`config.mk`:
```
export PLATFORM = asap7
export DESIGN_NAME = led_pattern_sequencer
export DESIGN_NICKNAME = d
export VERILOG_FILES = /design/src/rtl/led_pattern_sequencer.sv
export SDC_FILE = /design/constraint.sdc
export NUM_CORES = 1
export LEC_CHECK = 0
export BUFFER_PORTS_ARGS = -buffer_cell BUFx2_ASAP7_75t_R
export CORE_MARGIN = 1.5
export CORE_UTILIZATION = 30
export CORNER = BC
export DETAILED_ROUTE_END_ITERATION = 8
export PLACE_DENSITY = 0.51
export REMOVE_ABC_BUFFERS = 1
export SKIP_LAST_GASP = 1
export SYNTH_ARGS = -nofsm -noshare
export SYNTH_HDL_FRONTEND = slang
export SYNTH_SLANG_ARGS = --single-unit
```
`constraint.sdc`:
```
# times in ps, capacitances in fF
create_clock -name clk -period 280 [get_ports clk]
set_clock_uncertainty 10 [all_clocks]
set_input_delay 42 -clock clk [delete_from_list [all_inputs] [get_ports clk]]
set_output_delay 42 -clock clk [all_outputs]
set_load 2 [all_outputs]
```
`src/rtl/led_pattern_sequencer.sv`:
```
// led_pattern_sequencer: LED_W-wide pattern driver with four step rates and
// four pattern modes (rotate, bounce, fill, dark-rotate). Run/pause and
// single-step come from raw push buttons through a 2-flop synchroniser and a
// level debouncer.
// Optional build macro PWM_DIM_EN adds a 4-bit brightness input and a
// 16-slot PWM dimmer on the LED output. The output and tick are then
// registered one cycle behind the pattern.
module led_pattern_sequencer #(
  parameter int unsigned LED_W     = 8,
  parameter int unsigned CNT_W     = 26,
  parameter int unsigned DIV0      = 99_999,
  parameter int unsigned DIV1      = 999_999,
  parameter int unsigned DIV2      = 4_999_999,
  parameter int unsigned DIV3      = 19_999_999,
  parameter int unsigned DB_CYCLES = 1_000_000,
  parameter int unsigned DB_W      = 20
) (
  input  logic             clk,
  input  logic             rst,
  input  logic             btn_run,
  input  logic             btn_step,
  input  logic [1:0]       freq_set,
  input  logic [1:0]       mode,
  input  logic             dir_set,
`ifdef PWM_DIM_EN
  input  logic [3:0]       bright,
`endif
  output logic [LED_W-1:0] led,
  output logic             running,
  output logic             tick
);

  typedef enum logic [1:0] {
    M_ROTATE = 2'b00,
    M_BOUNCE = 2'b01,
    M_FILL   = 2'b10,
    M_DARK   = 2'b11
  } mode_e;

  localparam logic [LED_W-1:0] LED_ONE = {{(LED_W-1){1'b0}}, 1'b1};
  localparam logic [DB_W-1:0]  DB_LAST = DB_W'(DB_CYCLES - 1);

  // Index 0 is the run/pause button, index 1 is the single-step button.
  logic [1:0]      btn_raw;
  logic [1:0]      sync1_q, sync2_q;
  logic [1:0]      db_q, db_d;
  logic [1:0]      pulse_q;
  logic [DB_W-1:0] dbc_q [2];
  logic [DB_W-1:0] dbc_d [2];

  logic             running_q;
  logic [CNT_W-1:0] cnt_q;
  logic [CNT_W-1:0] cnt_max;
  logic             cnt_end;
  logic             step;

  mode_e            mode_q;
  mode_e            mode_in;
  logic             mode_chg;
  logic [LED_W-1:0] led_q, pat_d;
  logic             bounce_up_q, up_d;
  logic             tick_q;

  assign btn_raw = {btn_step, btn_run};

  // Seed loaded whenever the selected mode changes.
  function automatic logic [LED_W-1:0] seed(input mode_e m);
    case (m)
      M_FILL:  seed = '0;
      M_DARK:  seed = ~LED_ONE;
      default: seed = LED_ONE;
    endcase
  endfunction

  // Debounce next state: count while the synced level disagrees with the
  // accepted level, accept it once it has held for DB_CYCLES cycles.
  always_comb begin
    for (int i = 0; i < 2; i++) begin
      db_d[i]  = db_q[i];
      dbc_d[i] = '0;
      if (sync2_q[i] != db_q[i]) begin
        if (dbc_q[i] == DB_LAST) begin
          db_d[i] = sync2_q[i];
        end else begin
          dbc_d[i] = dbc_q[i] + 1'b1;
        end
      end
    end
  end

  // Button synchronisers, debounce state and rising-edge pulses.
  always_ff @(posedge clk or negedge rst) begin
    if (!rst) begin
      sync1_q <= '0;
      sync2_q <= '0;
      db_q    <= '0;
      pulse_q <= '0;
      for (int i = 0; i < 2; i++) dbc_q[i] <= '0;
    end else begin
      sync1_q <= btn_raw;
      sync2_q <= sync1_q;
      db_q    <= db_d;
      pulse_q <= db_d & ~db_q;
      for (int i = 0; i < 2; i++) dbc_q[i] <= dbc_d[i];
    end
  end

  // Rate select follows the live switches, so a lowered limit takes effect
  // on the very next cycle.
  always_comb begin
    case (freq_set)
      2'b00:   cnt_max = CNT_W'(DIV0);
      2'b01:   cnt_max = CNT_W'(DIV1);
      2'b10:   cnt_max = CNT_W'(DIV2);
      default: cnt_max = CNT_W'(DIV3);
    endcase
  end

  assign cnt_end  = (cnt_q >= cnt_max);
  assign step     = (running_q & cnt_end) | (~running_q & pulse_q[1]);
  assign mode_in  = mode_e'(mode);
  assign mode_chg = (mode_in != mode_q);

  // Run flag toggle and prescaler; the count is frozen (not cleared) on pause.
  always_ff @(posedge clk or negedge rst) begin
    if (!rst) begin
      running_q <= 1'b0;
      cnt_q     <= '0;
    end else begin
      running_q <= running_q ^ pulse_q[0];
      if (running_q) begin
        cnt_q <= cnt_end ? '0 : cnt_q + 1'b1;
      end
    end
  end

  // Next pattern for one step in the current mode.
  always_comb begin
    pat_d = led_q;
    up_d  = bounce_up_q;
    case (mode_q)
      M_BOUNCE: begin
        if (bounce_up_q) begin
          if (led_q[LED_W-1]) begin
            up_d  = 1'b0;
            pat_d = led_q >> 1;
          end else begin
            pat_d = led_q << 1;
          end
        end else begin
          if (led_q[0]) begin
            up_d  = 1'b1;
            pat_d = led_q << 1;
          end else begin
            pat_d = led_q >> 1;
          end
        end
      end
      M_FILL: begin
        if (&led_q) begin
          pat_d = '0;
        end else if (dir_set) begin
          pat_d = {1'b1, led_q[LED_W-1:1]};
        end else begin
          pat_d = {led_q[LED_W-2:0], 1'b1};
        end
      end
      default: begin
        if (dir_set) begin
          pat_d = {led_q[LED_W-2:0], led_q[LED_W-1]};
        end else begin
          pat_d = {led_q[0], led_q[LED_W-1:1]};
        end
      end
    endcase
  end

  // Pattern register: a mode change reloads the seed and wins over a step.
  always_ff @(posedge clk or negedge rst) begin
    if (!rst) begin
      mode_q      <= M_ROTATE;
      led_q       <= LED_ONE;
      bounce_up_q <= 1'b1;
      tick_q      <= 1'b0;
    end else begin
      mode_q <= mode_in;
      tick_q <= 1'b0;
      if (mode_chg) begin
        led_q       <= seed(mode_in);
        bounce_up_q <= 1'b1;
      end else if (step) begin
        led_q       <= pat_d;
        bounce_up_q <= up_d;
        tick_q      <= 1'b1;
      end
    end
  end

`ifdef PWM_DIM_EN
  logic [3:0]       pwm_cnt_q;
  logic [LED_W-1:0] led_out_q;
  logic             tick_out_q;

  // PWM dimmer: output stage one cycle behind the pattern, tick follows it.
  always_ff @(posedge clk or negedge rst) begin
    if (!rst) begin
      pwm_cnt_q  <= '0;
      led_out_q  <= LED_ONE;
      tick_out_q <= 1'b0;
    end else begin
      pwm_cnt_q  <= pwm_cnt_q + 1'b1;
      led_out_q  <= led_q & {LED_W{pwm_cnt_q <= bright}};
      tick_out_q <= tick_q;
    end
  end

  assign led  = led_out_q;
  assign tick = tick_out_q;
`else
  assign led  = led_q;
  assign tick = tick_q;
`endif

  assign running = running_q;

endmodule
```
`asap7_excerpts/config.mk`:
```
# Excerpt of asap7/config.mk
# A value set with ?= is a default, which the design's own settings replace.
export DONT_USE_CELLS          = *x1p*_ASAP7* *xp*_ASAP7*
export DONT_USE_CELLS          += SDF* ICG*
export IO_PLACER_H             ?= M4
export IO_PLACER_V             ?= M5
export MIN_ROUTING_LAYER       ?= M2
export MIN_CLK_ROUTING_LAYER   ?= M4
export MAX_ROUTING_LAYER       ?= M7
```
`asap7_excerpts/tech.lef`:
```
# Excerpt of asap7/lef/asap7_tech_1x_201209.lef
LAYER M2
  TYPE ROUTING ;
  DIRECTION HORIZONTAL ;
  WIDTH 0.018 ;
  PITCH 0.045 0.036 ;
END M2
LAYER M3
  TYPE ROUTING ;
  DIRECTION VERTICAL ;
  PITCH 0.036 ;
  WIDTH 0.018 ;
END M3
LAYER M4
  TYPE ROUTING ;
  DIRECTION HORIZONTAL ;
  PITCH 0.048 ;
  WIDTH 0.024 ;
END M4
LAYER M5
  TYPE ROUTING ;
  DIRECTION VERTICAL ;
  PITCH 0.048 ;
  WIDTH 0.024 ;
END M5
LAYER M6
  TYPE ROUTING ;
  DIRECTION HORIZONTAL ;
  PITCH 0.064 ;
  WIDTH 0.032 ;
END M6
LAYER M7
  TYPE ROUTING ;
  DIRECTION VERTICAL ;
  PITCH 0.064 ;
  WIDTH 0.032 ;
  TYPE ROUTING ;
  DIRECTION VERTICAL ;
END M7
# Excerpt of asap7/lef/asap7sc7p5t_28_R_1x_220121a.lef
SITE asap7sc7p5t
  CLASS CORE ;
  SIZE 0.054 BY 0.270 ;
END asap7sc7p5t
```
`asap7_excerpts/setRC.tcl`:
```
# Excerpt of asap7/setRC.tcl
# kohm/um and fF/um, for estimates until the routed wires are extracted.
set_layer_rc -layer M2 -resistance 4.62311E-02 -capacitance 1.84542E-01
set_layer_rc -layer M3 -resistance 3.63251E-02 -capacitance 1.53955E-01
set_layer_rc -layer M4 -resistance 2.03083E-02 -capacitance 1.89434E-01
set_layer_rc -layer M5 -resistance 1.93005E-02 -capacitance 1.71593E-01
set_layer_rc -layer M6 -resistance 1.18619E-02 -capacitance 1.76146E-01
set_layer_rc -layer M7 -resistance 1.25311E-02 -capacitance 1.47030E-01
set_wire_rc -signal -resistance 3.23151E-02 -capacitance 1.73323E-01
set_wire_rc -clock -resistance 5.13971E-02 -capacitance 1.44549E-01
```
`asap7_excerpts/cells.lib`:
```
/* An excerpt, not the whole library; the values are those that the flow read. Cells: for some kinds
   of gate, the type with the most total area after synthesis of run 1. Some cells of the worst
   setup path after synthesis of run 1 are included. Delay tables are given for some arcs of that
   path, cut to the rows and columns near its slews and loads. All files have the units and
   conditions of the first. Everything else is left out. */
/* asap7/lib/NLDM/asap7sc7p5t_AO_RVT_FF_nldm_211120.lib.gz */
library (asap7sc7p5t_AO_RVT_FF_nldm_211120) {
  delay_model : table_lookup;
  capacitive_load_unit (1,ff);
  leakage_power_unit : "1pW";
  time_unit : "1ps";
  voltage_unit : "1V";
  nom_temperature : 0;
  nom_voltage : 0.77;
  operating_conditions (PVT_0P77V_0C) {
    process : 1;
    temperature : 0;
    voltage : 0.77;
  }
  cell (AO21x1_ASAP7_75t_R) {
    area : 0.08748;
    leakage_power () {
      value : 82.0151;
    }
    pin (Y) {
      direction : output;
      function : "(A1 * A2) + (B)";
    }
    pin (A1) {
      direction : input;
      capacitance : 0.620008;
    }
    pin (A2) {
      direction : input;
      capacitance : 0.634173;
    }
    pin (B) {
      direction : input;
      capacitance : 0.634463;
    }
  }
}
/* asap7/lib/NLDM/asap7sc7p5t_SIMPLE_RVT_FF_nldm_211120.lib.gz */
library (asap7sc7p5t_SIMPLE_RVT_FF_nldm_250407) {
  lu_table_template (delay_template_7x7) {
    variable_1 : input_net_transition;
    variable_2 : total_output_net_capacitance;
  }
  cell (AND2x2_ASAP7_75t_R) {
    area : 0.08748;
    pin (Y) {
      direction : output;
      function : "(A * B)";
      timing () {
        related_pin : "B";
        timing_sense : positive_unate;
        timing_type : combinational;
        cell_rise (delay_template_7x7) {
          index_1 ("5, 10, 20, 40");
          index_2 ("1.44, 2.88");
          values ( \
            "14.5526, 17.064", \
            "16.0074, 18.5079", \
            "18.674, 21.1732", \
            "22.2, 24.7497" \
          );
        }
      }
    }
    pin (A) {
      direction : input;
      capacitance : 0.565527;
    }
    pin (B) {
      direction : input;
      capacitance : 0.577011;
    }
  }
  cell (AND3x1_ASAP7_75t_R) {
    area : 0.08748;
    cell_leakage_power : 64.4823;
    leakage_power () {
      value : 64.4823;
    }
    pin (Y) {
      direction : output;
      function : "(A * B * C)";
    }
    pin (A) {
      direction : input;
      capacitance : 0.653322;
    }
    pin (B) {
      direction : input;
      capacitance : 0.612447;
    }
    pin (C) {
      direction : input;
      capacitance : 0.645417;
    }
  }
  cell (OR4x2_ASAP7_75t_R) {
    area : 0.11664;
    pin (Y) {
      direction : output;
      function : "(A) + (B) + (C) + (D)";
      timing () {
        related_pin : "D";
        timing_sense : positive_unate;
        timing_type : combinational;
        cell_fall (delay_template_7x7) {
          index_1 ("10, 20");
          index_2 ("2.88, 5.76");
          values ( \
            "35.6892, 40.9294", \
            "37.1541, 42.398" \
          );
        }
      }
    }
    pin (A) {
      direction : input;
      capacitance : 0.656953;
    }
    pin (B) {
      direction : input;
      capacitance : 0.61397;
    }
    pin (C) {
      direction : input;
      capacitance : 0.611683;
    }
    pin (D) {
      direction : input;
      capacitance : 0.629715;
    }
  }
  cell (XNOR2x1_ASAP7_75t_R) {
    area : 0.17496;
    pin (Y) {
      direction : output;
      function : "(A * B) + (!A * !B)";
      timing () {
        related_pin : "B";
        timing_sense : non_unate;
        timing_type : combinational;
        cell_rise (delay_template_7x7) {
          index_1 ("10, 20");
          index_2 ("0.72, 1.44, 2.88");
          values ( \
            "8.69749, 10.626, 14.3929", \
            "10.4827, 12.7339, 16.782" \
          );
        }
      }
    }
    pin (A) {
      direction : input;
      capacitance : 1.68122;
    }
    pin (B) {
      direction : input;
      capacitance : 1.69924;
    }
  }
}
/* asap7/lib/NLDM/asap7sc7p5t_SEQ_RVT_FF_nldm_220123.lib */
library (asap7sc7p5t_SEQ_RVT_FF_nldm_220123) {
  lu_table_template (delay_template_7x7) {
    variable_1 : input_net_transition;
    variable_2 : total_output_net_capacitance;
  }
  cell (DFFASRHQNx1_ASAP7_75t_R) {
    area : 0.37908;
    leakage_power () {
      value : 190.671;
    }
    pin (QN) {
      direction : output;
      function : "IQN";
      timing () {
        related_pin : "CLK";
        timing_sense : non_unate;
        timing_type : rising_edge;
        cell_fall (delay_template_7x7) {
          index_1 ("5, 10");
          index_2 ("2.88, 5.76");
          values ( \
            "46.7566, 56.3899", \
            "48.2945, 57.9249" \
          );
        }
      }
    }
    pin (CLK) {
      direction : input;
      capacitance : 0.503152;
    }
    pin (D) {
      direction : input;
      capacitance : 0.623429;
    }
    pin (RESETN) {
      direction : input;
      capacitance : 0.802909;
    }
    pin (SETN) {
      direction : input;
      capacitance : 1.16446;
    }
    ff (IQN,IQNN) {
      clear : "!SETN";
      clocked_on : "CLK";
      next_state : "!D";
      preset : "!RESETN";
    }
  }
}
```
Word level (Yosys, flattened, before mapping)
Cells that the tools add are included.
{"block": "word_totals", "reg_bits": 87, "output_inout_bits": 10, "elab_cells": 67}
{"block": "op_classes", "n_addsub": 3, "order_cmp": 1, "eq_ne": 11, "mux": 28, "bitwise": 7, "n_reduce_logical": 5}
{"operator": "$mux 20", "count": 4}
{"operator": "$pmux 25 s3", "count": 1}
{"operator": "$mux 8", "count": 8}
{"operator": "$add 20x1->20 const B", "count": 2}
{"operator": "$eq 20x20->1 const B", "count": 2}
{"operator": "$pmux 8 s2", "count": 2}
{"operator": "$add 26x1->26 const B", "count": 1}
{"operator": "$ge 26x26->1", "count": 1}
{"operator": "$mux 26", "count": 1}
{"operator": "$mux 1", "count": 12}
{"operator": "$eq 2x2->1 const B", "count": 4}
{"operator": "$reduce_and 8->1", "count": 1}
{"operator": "$eq 2x1->1 const B", "count": 2}
{"operator": "$reduce_bool 2->1", "count": 2}
{"operator": "$and 1x1->1", "count": 2}
{"operator": "$and 2x2->2", "count": 1}
{"operator": "$logic_not 2->1", "count": 1}
{"operator": "$ne 1x1->1", "count": 2}
{"operator": "$ne 2x2->1", "count": 1}
{"operator": "$not 2->2", "count": 1}
{"operator": "$reduce_and 2->1", "count": 1}
{"operator": "$not 1->1", "count": 1}
{"operator": "$or 1x1->1", "count": 1}
{"operator": "$xor 1x1->1", "count": 1}

Longest topological paths before layout
Gate-level depths: netlist of run 1.
{"block": "logic_depth", "word_depth": 7, "mapped_depth": 11, "depth_no_buf": 8}

Worst setup path before layout of run 1
Ideal clock, no wire load.
{"block": "synth_path", "path_kind": "register to register", "from": "register dbc_q[20] in the netlist's numbering", "to": "register dbc_q[39] in the netlist's numbering", "setup_time_ps": 14.6, "arrival_ps": 286.8, "path_slack_ps": -31.5, "path_stages_with_launch": 9, "n_path_buf": 0, "period_less_slack_ps": 311.5, "cell_sequence": "DFFASRHQNx1 -> OR5x1 -> OR5x1 -> OR3x2 -> OR4x2 -> OR3x2 -> OR3x2 -> XNOR2x1 -> AND2x2"}
{"element": "start: declaration", "line_no": "48", "rtl": "logic [DB_W-1:0] dbc_q [2];"}

Worst setup path in the final report of run 1
{"block": "layout_path", "from": "register cnt_q[0]", "to": "register led_q[1], in the netlist led[1]"}
{"block": "layout_between", "elab_chain_cells": 4}
{"element": "start: declaration", "line_no": "52", "rtl": "logic [CNT_W-1:0] cnt_q;"}
{"element": "start signal: assignment", "line_no": "132", "rtl": "cnt_q <= cnt_end ? '0 : cnt_q + 1'b1;"}
{"element": "$ge 26x26->1", "line_no": "119", "rtl": "assign cnt_end = (cnt_q >= cnt_max);"}
{"element": "$and 1x1->1", "line_no": "120", "rtl": "assign step = (running_q & cnt_end) | (~running_q & pulse_q[1]);"}
{"element": "$or 1x1->1", "line_no": "120"}
{"element": "$reduce_bool 2->1 (no line)"}
{"element": "end signal: assignment", "line_no": "189", "rtl": "led_q <= seed(mode_in);"}
{"element": "end signal: assignment", "line_no": "192", "rtl": "led_q <= pat_d;"}
{"element": "end: declaration", "line_no": "60", "rtl": "logic [LED_W-1:0] led_q, pat_d;"}
No other way between the ends.
A chain may end at the register's enable or synchronous reset.

The excerpt's cells in the synthesized netlist of run 1
{"lib_cell": "DFFASRHQNx1", "count": 86, "total_area_um2": 32.601}
{"lib_cell": "AO21x1", "count": 55, "total_area_um2": 4.811}
{"lib_cell": "AND3x1", "count": 48, "total_area_um2": 4.199}
{"lib_cell": "AND2x2", "count": 20, "total_area_um2": 1.750}
{"lib_cell": "XNOR2x1", "count": 2, "total_area_um2": 0.350}
{"lib_cell": "OR4x2", "count": 1, "total_area_um2": 0.117}
{"lib_cell": "types not in the excerpt (31)", "count": 311, "total_area_um2": 28.752}
{"lib_cell": "total", "count": 523, "total_area_um2": 72.579}

Cell delays on the worst setup path before layout of run 1
Ideal clock, no wire load.
{"block": "synth_path_start", "path_kind": "register to register", "launch_clock_arrival_ps": 0.0}
{"lib_cell": "DFFASRHQNx1", "pins": "CLK->QN", "edges": "rise->fall", "input_transition_ps": 0.0, "output_load_fF": 4.01, "cell_delay_ps": 49.0}
{"lib_cell": "OR5x1", "pins": "E->Y", "edges": "fall->fall", "input_transition_ps": 32.2, "output_load_fF": 4.03, "cell_delay_ps": 47.0}
{"lib_cell": "OR5x1", "pins": "D->Y", "edges": "fall->fall", "input_transition_ps": 28.2, "output_load_fF": 2.90, "cell_delay_ps": 43.1}
{"lib_cell": "OR3x2", "pins": "C->Y", "edges": "fall->fall", "input_transition_ps": 22.9, "output_load_fF": 2.88, "cell_delay_ps": 30.4}
{"lib_cell": "OR4x2", "pins": "D->Y", "edges": "fall->fall", "input_transition_ps": 14.2, "output_load_fF": 2.90, "cell_delay_ps": 36.3}
{"lib_cell": "OR3x2", "pins": "C->Y", "edges": "fall->fall", "input_transition_ps": 16.1, "output_load_fF": 2.90, "cell_delay_ps": 29.3}
{"lib_cell": "OR3x2", "pins": "C->Y", "edges": "fall->fall", "input_transition_ps": 14.1, "output_load_fF": 2.30, "cell_delay_ps": 27.8}
{"lib_cell": "XNOR2x1", "pins": "B->Y", "edges": "fall->rise", "input_transition_ps": 12.6, "output_load_fF": 0.58, "cell_delay_ps": 8.8}
{"lib_cell": "AND2x2", "pins": "B->Y", "edges": "rise->rise", "input_transition_ps": 12.2, "output_load_fF": 0.62, "cell_delay_ps": 15.2}
{"block": "synth_capture", "arrival_ps": 286.8, "required_ps": 255.4, "path_slack_ps": -31.5}

==> run summary, run 1 <==
Ant diodes = 0
Nets@finish = 718
CORE AREA = 239 um^2
Synthesized flop and latch total = 86
PwrDens = 8930 nW/um^2
Distinct cells, synth = 37
Placed Cells = 793
Reg-to-reg startpoint = cnt_q[0]
Clock Latency Late Sink = 49 ps
Final Cycle Share = 99.9%
Worst min path class = in -> async
Vias in the first global route = 4986
Final Max Slew Viols = 0
Post-route ant nets = 0
Crit path time final = 280 ps
Commonest non-fill, non-tap cells in the layout = 86 x DFFASRHQNx1, 86 x TIEHIx1, 72 x BUFx3
Routed wire length = 1.44 mm
Maxcap violations = 0
Final Hold Viols = 0
Share of layout cells above drive strength 1 = 31.4%
Seq. cell area = 32.6 um^2
Finished Cell Area = 89.6 um^2
Reg2Reg Setup Slack = 0.2 ps
Pin count of the biggest net entering global routing = 33
CP Capture Type = register
Mapped Cells = 523
Pre-CTS setup slack = -10.7 ps
Drt first-iter violations = 130
Crit Path Max Fanout = 7
Synth area leader = DFFASRHQNx1
Ports = 19
Port Buffers = 18
M3 global-route usage = 10.3%
Syn. warnings = 1
GRT Residual Overflow = 0
Die area = 344 um^2
Outcome = finished clean
Initial Util = 30.4%
CTS Root Buffer Type = BUFx4
Via Count = 5478
GRT Total Usage = 5.07%
Routability-driven placement congestion ratio = 0.561
Fillers = 1178
TritonCTS buffer count = 9
Die Y = 18.6 um
Slew @ Worst Pin = 81.4 ps
Chip width = 18.6 um
Non-Filler Instances = 828
Average cell area after synthesis = 0.139 um^2
Max clock buf depth = 2
Layout area overhead = 23.4%
Critical path arrival = 307 ps
Share of the synthesized area in the top cell type = 44.9%
Top cells by area, synth = DFFASRHQNx1 45%, AO21x1 6.6%, AND3x1 5.8%
First-pass GRT wire length = 2.34 mm
Max IR drop VDD = 0.00280 V
Kind of critical path = reg -> reg
Worst Path Required = 307 ps
Leakage power = 49.5 nW
CTS tree = built
Clock slew at the register clock pins of the worst setup and hold paths = 20 ps
Count of final setup violators = 0
Std cell rows = 57
Most Crowded Layer GR = M2
Grt M4 use = 1.51%
Final HPWL DP = 1.05 mm
Drt first pass iters = 4
RSZ-0062 raised after global routing = true
DRC = 0
Vias per std cell = 6.62
Sequential-to-total area share from yosys stat = 44.9%
Deepest level of the CTS H-tree = 3
Setup ws final = 0.218 ps
CTS sink cnt = 86
Post-synth design cell area = 72.6 um^2
Startpoint types = register
Max Clock Freq = 3570 MHz
Worst r2r path cells = 11
WL/cell = 1.74 um
Area of the multi-input gates = 36.0 um^2
Reg2reg end = led[1]
M2 Resource Use GR = 12.1%
Placed inst area = 86.0 um^2
Max_slew headroom = 74.6%
==> kinds of logic (layout without fill, tap and decap cells) <==
kind of cell / count (synthesis) / in the layout / share of synthesized area [%]
DFF: 86 / 86 / 44.9
xor gates and xnor gates: 14 / 14 / 3.13
and+or+nand+nor: 218 / 218 / 27.9
buffers and inverters: 80 / 186 / 5.48
other: 1 / 86 / 0.0603
AOI/OAI and AO/OA: 123 / 123 / 18.3
adders and majority gates: 1 / 1 / 0.181
==> synthesized netlist by cell type <==
library cell / count
AND4x1: 14
OA22x2: 5
MAJx2: 1
NAND3x1: 1
NOR3x1: 2
AND3x1: 48
AO22x1: 1
OR4x2: 1
AOI211x1: 3
AND2x2: 20
OR4x1: 6
AO221x1: 4
NOR2x1: 7
XOR2x2: 12
OA211x2: 9
AO21x1: 55
OA31x2: 2
AOI21x1: 3
TIEHIx1: 1
AOI22x1: 2
INVx1: 64
XNOR2x1: 2
OR3x1: 31
OA222x2: 2
OA21x2: 18
OR3x4: 2
OR2x2: 24
AO32x1: 5
NAND2x1: 42
BUFx2: 15
AND5x1: 7
OR3x2: 3
OR2x4: 2
DFFASRHQNx1: 86
OAI21x1: 14
OR5x1: 8
BUFx3: 1
==> how the worst max path moves through the flow <==
stage	end	cells after the start	slack [ps]	startpoint
after detailed placement	cnt_q[6]	10	-11	freq_set[0]
after CTS	dbc_q[39]	8	0.1	dbc_q[23]
after floorplan	led[0]	8	-49	cnt_q[3]
final	led[1]	11	0.2	cnt_q[0]
after global routing	led[1]	11	-7	cnt_q[3]
after global placement	cnt_q[6]	10	-10	freq_set[0]
==> state kept, by name (all words and copies together) (netlist names) <==
register and flops:
bounce_up_q 1, dbc_q 40, db_q 2, sync2_q 2, sync1_q 2, tick 1
cnt_q 25, pulse_q 2, led 8, running 1, mode_q 2
==> per-layer routing <==
| metal | part of all wire [%] | vias to the layer above | wire (um) |
|---|---|---|---|
| M1 | - | 2119 | - |
| M3 | 51 | 215 | 735 |
| M7 | 0 | - | 0 |
| M4 | 6.1 | 13 | 88 |
| M6 | 0 | 0 | 0 |
| M5 | 0.83 | 0 | 12 |
| M2 | 42 | 3131 | 608 |
==> report_power, final <==
part           internal, W  switching (W)  leakage, nW
logic            0.0000733      0.0000822         38.9
clock network     0.000172       0.000166         1.72
registers         0.000289      0.0000169         8.85
==> through the flow <==
step | setup TNS, ps | utilization, % | hold slack [ps] | power, W
3_5_place_dp | -75.9 | 36.1 | 21.1 | 0.000467
5_1_grt | -52.6 | 37.6 | 0.790 | 0.000832
4_1_cts | 0 | 37.3 | 1.03 | 0.000809
6_report | 0 | 37.6 | 2.08 | 0.000800
3_3_place_gp | -68.2 | 36.1 | 21.1 | 0.000466
2_1_floorplan | -1051 | - | 6.21 | 0.000416
==> layout make-up <==
class,instances,area share [%]
repair buffers,106,10.1
well taps,114,3.71
flip-flops and latches,86,36.4
inverters,64,3.13
multi-input cells,356,40.2
clock buffers,13,2.00
tie cells,86,4.20
clock inverters,3,0.293
==> worst max-delay path: stages (launching register included) <==
cell	delay (ps)
DFFASRHQNx1	45
OR5x1	38
BUFx3	18
MAJx2	19
AO21x1	15
AND3x1	11
OR5x1	29
BUFx3	16
AOI211x1	18
BUFx6f	19
OR3x1	12
OA21x2	15
==> what timing repair did <==
action | 4_1_cts | 5_1_grt
pin swaps | 12 | 11
endpoints found under the setup margin | 8 | 13
setup buffers | 2 | 5
gates resized for setup | 1 | 0
endpoints found under the hold margin | 20 | 1
hold buffers | 10 | 1
gates cloned | 0 | 1
Power figures use the tool's default switching activity.
==> run 2: changes to the inputs <==
Settings changed: PLACE_DENSITY 0.51 to 0.5.
Clock period 280 ps to 343 ps, I/O delays scaled along.
==> run 2 against run 1 <==
Net effect: global-route usage shrank 0.26 points; fmax shrank 13%; count of clock-buffer cells in the layout grew 1; total power shrank 23%; final cell count shrank 9.1%; first-iteration DRC count shrank 14%; register-to-register slack gained 20 ps; worst hold slack gained 4.8 ps; wire length shrank 7.0%; clock power shrank 26%; critical path depth shrank 3; critical path type unchanged; critical endpoint is now dbc_q[39]; largest power group is now registers; highest routed layer unchanged.
==> run summary, run 2 (synthesized netlist as in run 1, its figures left out) <==
Post-route ant nets = 0 (unchanged)
First-pass GRT wire length = 2.22 mm (was 2.34 mm)
Maxcap violations = 0 (unchanged)
Initial Util = 30.4% (unchanged)
RSZ-0062 raised after global routing = false (was true)
Slew @ Worst Pin = 148 ps (was 81.4 ps)
Vias in the first global route = 4694 (was 4986)
Vias per std cell = 6.81 (was 6.62)
CP Capture Type = register (unchanged)
Ant diodes = 0 (unchanged)
Deepest level of the CTS H-tree = 3 (unchanged)
Crit Path Max Fanout = 6 (was 7)
Ports = 19 (unchanged)
Crit path time final = 323 ps (was 280 ps)
Via Count = 5125 (was 5478)
Setup ws final = 19.7 ps (was 0.218 ps)
CTS Root Buffer Type = BUFx4 (unchanged)
Non-Filler Instances = 753 (was 828)
Max_slew headroom = 53.8% (was 74.6%)
Worst min path class = in -> reg (was in -> async)
Setup Buffers After CTS = 0 (was 2)
Outcome = finished clean (unchanged)
Final HPWL DP = 951 um (was 1.05 mm)
Share of layout cells above drive strength 1 = 23.2% (was 31.4%)
Nets@finish = 643 (was 718)
CTS tree = built (unchanged)
Max IR drop VDD = 0.00193 V (was 0.00280 V)
Placed Cells = 731 (was 793)
Drt first pass iters = 4 (unchanged)
Kind of critical path = reg -> reg (unchanged)
Clock slew at the register clock pins of the worst setup and hold paths = 19 ps (was 20 ps)
Pre-CTS setup slack = 25.0 ps (was -10.7 ps)
GRT Residual Overflow = 0 (unchanged)
Final design utilization = 34.7% (was 37.6%)
Final Max Slew Viols = 0 (unchanged)
Port Buffers = 18 (unchanged)
Top reg by flops = dbc_q (unchanged)
TritonCTS buffer count = 9 (unchanged)
CTS sink cnt = 86 (unchanged)
CORE AREA = 239 um^2 (unchanged)
Layout area overhead = 14.0% (was 23.4%)
Std cell rows = 57 (unchanged)
PwrDens = 7430 nW/um^2 (was 8930 nW/um^2)
WL/cell = 1.78 um (was 1.74 um)
Count of final setup violators = 0 (unchanged)
Clock Latency Late Sink = 49 ps (about the same)
Pin count of the biggest net entering global routing = 48 (was 33)
TNS Setup = 0 ps (unchanged)
Die Y = 18.6 um (unchanged)
Drt first-iter violations = 112 (was 130)
Max Clock Freq = 3090 MHz (was 3570 MHz)
Startpoint types = register (unchanged)
Worst Path Required = 368 ps (was 307 ps)
Die area = 344 um^2 (unchanged)
Commonest non-fill, non-tap cells in the layout = 86 x DFFASRHQNx1, 86 x TIEHIx1, 64 x INVx1 (was 86 x DFFASRHQNx1, 86 x TIEHIx1, 72 x BUFx3)
Total power = 0.000614 W (was 0.000800 W)
GRT Total Usage = 4.80% (was 5.07%)
Max reg flops = 40 (unchanged)
CTS resizes = 0 (was 1)
Critical path arrival = 348 ps (was 307 ps)
Final Cycle Share = 94.2% (was 99.9%)
Max clock buf depth = 2 (unchanged)
DRC = 0 (unchanged)
Routability-driven placement congestion ratio = 0.534 (was 0.561)
Final Hold Viols = 0 (unchanged)
Routed wire length = 1.34 mm (was 1.44 mm)
Chip width = 18.6 um (unchanged)
Leakage power = 39.8 nW (was 49.5 nW)
[run 2: power by group]
group | total [W] | internal (W) | switching (W)
sequential | 0.000252 | 0.000236 | 0.0000160
combinational | 0.000112 | 0.0000502 | 0.0000615
clock | 0.000251 | 0.000119 | 0.000131
[run 2: metal layers]
layer	GRT usage, %	part of all wire [%]	up-vias	routed length [um]
M1	-	-	1967	-
M2	11.8	44	2952	592
M3	9.30	48	187	651
M4	0.971	5.6	19	75
M5	1.42	1.8	0	24
M6	0	0	0	0
M7	0	0	-	0
[run 2: critical path, cell delays in order, from the launching register on]
cell         delay [ps]
DFFASRHQNx1          53
OR5x1                48
OR5x1                45
OR3x2                31
OR4x2                37
OR3x2                30
OR3x2                28
XNOR2x1               9
AND2x2               16
[run 2: area by class of cell]
type,instances,area (um^2)
well taps,114,3.32
multi-input cells,356,36.0
repair buffers,31,2.48
clock inverters,2,0.160
clock buffers,14,1.65
flip-flops and latches,86,32.6
fillers,1126,156
inverters,64,2.80
tie cells,86,3.76
[run 2: path summary, 6_finish.rpt]
path	from	endpoint	slack [ps]	depth (start not counted)
min in group asynchronous	rst	led[1]	15	1
hold reg to reg	sync1_q[1]	sync2_q[1]	21	1
setup reg to reg	dbc_q[21]	dbc_q[39]	20	8
setup / recovery	dbc_q[21]	dbc_q[39]	20	8
hold / removal	mode[0]	mode_q[0]	7	2
max in group asynchronous	rst	dbc_q[21]	231	2
[run 2: metrics by stage]
step / hold WS, ps / instance area (um^2)
global placement: 21.0 / 80.5
floorplan: 15.7 / 75.1
CTS: 4.30 / 82.7
finish: 6.90 / 82.7
detailed placement: 21.4 / 80.5
global route: 2.48 / 82.7
[run 2: what timing repair did]
item	4_1_cts	5_1_grt
endpoints found under the setup margin	0	0
hold buffers	6	0
hold endpoints to repair	4	0
==> run 3: changes to the inputs <==
Settings changed: CAP_MARGIN from default to 30, CTS_BUF_LIST from default to BUFx8_ASAP7_75t_R BUFx16f_ASAP7_75t_R.
==> run 3 against run 2 <==
Net effect: final cell count down 0.53%; register-to-register slack about the same; via count is 0.51% lower; wire length down 0.22%; core utilization increased by 0.055 points; sequential cell count unchanged; clock power increased by 14%; sequential share of layout area shrank 0.062 points; final area up 0.16%; critical path depth unchanged; worst hold slack lost 3.0 ps; die area unchanged.
==> run summary, run 3 (synthesized netlist as in run 1, its figures left out) <==
WL M4 = 70 um (was 75 um)
Initial Util = 30.4% (unchanged)
Critical path arrival = 340 ps (was 348 ps)
Max_slew headroom = 53.3% (was 53.8%)
Drt first-iter violations = 119 (was 112)
Final Max Slew Viols = 0 (unchanged)
Wl on M2 = 593 um (was 592 um)
CTS resizes = 0 (unchanged)
Deepest level of the CTS H-tree = 3 (unchanged)
Vias per std cell = 6.81 (about the same)
Ports = 19 (unchanged)
Leakage power = 40.1 nW (was 39.8 nW)
Final Cycle Share = 94.0% (was 94.2%)
CTS Root Buffer Type = BUFx8 (was BUFx4)
Die Y = 18.6 um (unchanged)
Max Clock Freq = 3100 MHz (was 3090 MHz)
TritonCTS buffer count = 9 (unchanged)
Crit Path Max Fanout = 6 (unchanged)
Final HPWL DP = 951 um (unchanged)
First-pass GRT wire length = 2.22 mm (about the same)
GRT Total Usage = 4.79% (was 4.80%)
Crit path time final = 323 ps (about the same)
GRT Residual Overflow = 0 (unchanged)
Count of final setup violators = 0 (unchanged)
Final Hold Viols = 0 (unchanged)
Port Buffers = 18 (unchanged)
CP Capture Type = register (unchanged)
Nets@finish = 639 (was 643)
Std cell rows = 57 (unchanged)
TNS Setup = 0 ps (unchanged)
Slew @ Worst Pin = 150 ps (was 148 ps)
Crit path largest cell delay = 52 ps (was 53 ps)
Kind of critical path = reg -> reg (unchanged)
Routability-driven placement congestion ratio = 0.534 (unchanged)
Clock Latency Late Sink = 43 ps (was 49 ps)
RSZ-0062 raised after global routing = false (unchanged)
Maxcap violations = 0 (unchanged)
Worst-path cell chain = OR5x1 > OR5x1 > OR3x2 > OR4x2 > OR3x2 > OR3x2 > XNOR2x1 > AND2x2 (unchanged)
Slowest cell on crit path = DFFASRHQNx1 (unchanged)
Die area = 344 um^2 (unchanged)
Max reg flops = 40 (unchanged)
Reg-to-reg startpoint = dbc_q[21] (unchanged)
Chip width = 18.6 um (unchanged)
Max clock buf depth = 2 (unchanged)
DRC = 0 (unchanged)
Post-route ant nets = 0 (unchanged)
Ant diodes = 0 (unchanged)
CORE AREA = 239 um^2 (unchanged)
Hold Startpoint = mode[0] (unchanged)
Vias in the first global route = 4687 (was 4694)
Pin count of the biggest net entering global routing = 48 (unchanged)
M3 wire len = 654 um (was 651 um)
Final design utilization = 34.7% (about the same)
Beginning of the critical path = dbc_q[21] (unchanged)
Max IR drop VDD = 0.00222 V (was 0.00193 V)
Drt first pass iters = 4 (unchanged)
Outcome = finished clean (unchanged)
CTS sink cnt = 86 (unchanged)
Worst Path Required = 360 ps (was 368 ps)
WL/cell = 1.79 um (was 1.78 um)
CTS tree = built (unchanged)
Routed wire length = 1.34 mm (about the same)
PwrDens = 7860 nW/um^2 (was 7430 nW/um^2)
Share of layout cells above drive strength 1 = 22.4% (was 23.2%)
Startpoint types = register (unchanged)
Commonest non-fill, non-tap cells in the layout = 86 x DFFASRHQNx1, 86 x TIEHIx1, 66 x INVx1 (was 86 x DFFASRHQNx1, 86 x TIEHIx1, 64 x INVx1)
Worst min path class = in -> reg (unchanged)
Top reg by flops = dbc_q (unchanged)
CP most frequent cell = OR3x2 (unchanged)
Worst hold slack = 3.88 ps (was 6.90 ps)
Layout area overhead = 14.2% (was 14.0%)
Via Count = 5099 (was 5125)
Clock slew at the register clock pins of the worst setup and hold paths = 13 ps (was 19 ps)
-- run 3: cell count changes in the layout (fill, tap and decap cells not counted), sizes merged --
cell  before  now
BUF       45   38
INV       66   69
-- run 3: worst paths after layout --
| check | to | slack, ps | cells after the start |
|---|---|---|---|
| min in group asynchronous | led[1] | 23 | 1 |
| hold / removal | mode_q[0] | 4 | 1 |
| setup / recovery | dbc_q[39] | 20 | 8 |
| setup reg to reg | dbc_q[39] | 20 | 8 |
| max in group asynchronous | dbc_q[21] | 222 | 2 |
| hold reg to reg | sync2_q[1] | 21 | 1 |
-- run 3: critical path: cells and delay by family, from the launching register on --
| family | cells | cell delay [ps] |
|---|---|---|
| xor+xnor | 1 | 9 |
| flops | 1 | 52 |
| simple gates | 7 | 236 |
-- run 3: layout make-up --
class | instances | area, um^2
Sequential cell | 86 | 32.6
Fill cell | 1127 | 156
Multi-Input combinational cell | 356 | 36.0
Timing Repair Buffer | 27 | 2.19
Inverter | 64 | 2.80
Tap cell | 114 | 3.32
Clock buffer | 11 | 1.92
Tie cell | 86 | 3.76
Clock inverter | 5 | 0.306
-- run 3: metrics by stage --
step                power [W]  instance area (um^2)  cells  setup WS (ps)
floorplan            0.000339                  75.1    592           13.8
global placement     0.000370                  80.5    731           25.9
detailed placement   0.000370                  80.5    731           25.0
CTS                  0.000659                  82.9    749           20.9
global route         0.000676                  82.9    749           15.2
finish               0.000651                  82.9    749           20.5
-- run 3: repair_timing --
action / in CTS / in global routing
hold buffers: 2 / 0
setup buffers: 0 / 0
endpoints found under the hold margin: 2 / 0
-- run 3: report_power, final --
| part | switching (W) | internal [W] | total, W | leakage [nW] |
|---|---|---|---|---|
| Sequential | 0.0000160 | 0.000238 | 0.000254 | 8.85 |
| Combinational | 0.0000612 | 0.0000494 | 0.000111 | 29.4 |
| Clock | 0.000137 | 0.000150 | 0.000287 | 1.85 |
-- run 3: routing by layer --
| metal | vias to the layer above | global-route usage, % | share of wire, % |
|---|---|---|---|
| M2 | 2941 | 11.8 | 44 |
| M7 | - | 0 | 0 |
| M5 | 0 | 1.35 | 1.6 |
| M6 | 0 | 0 | 0 |
| M4 | 18 | 0.937 | 5.2 |
| M1 | 1959 | - | - |
| M3 | 181 | 9.34 | 49 |
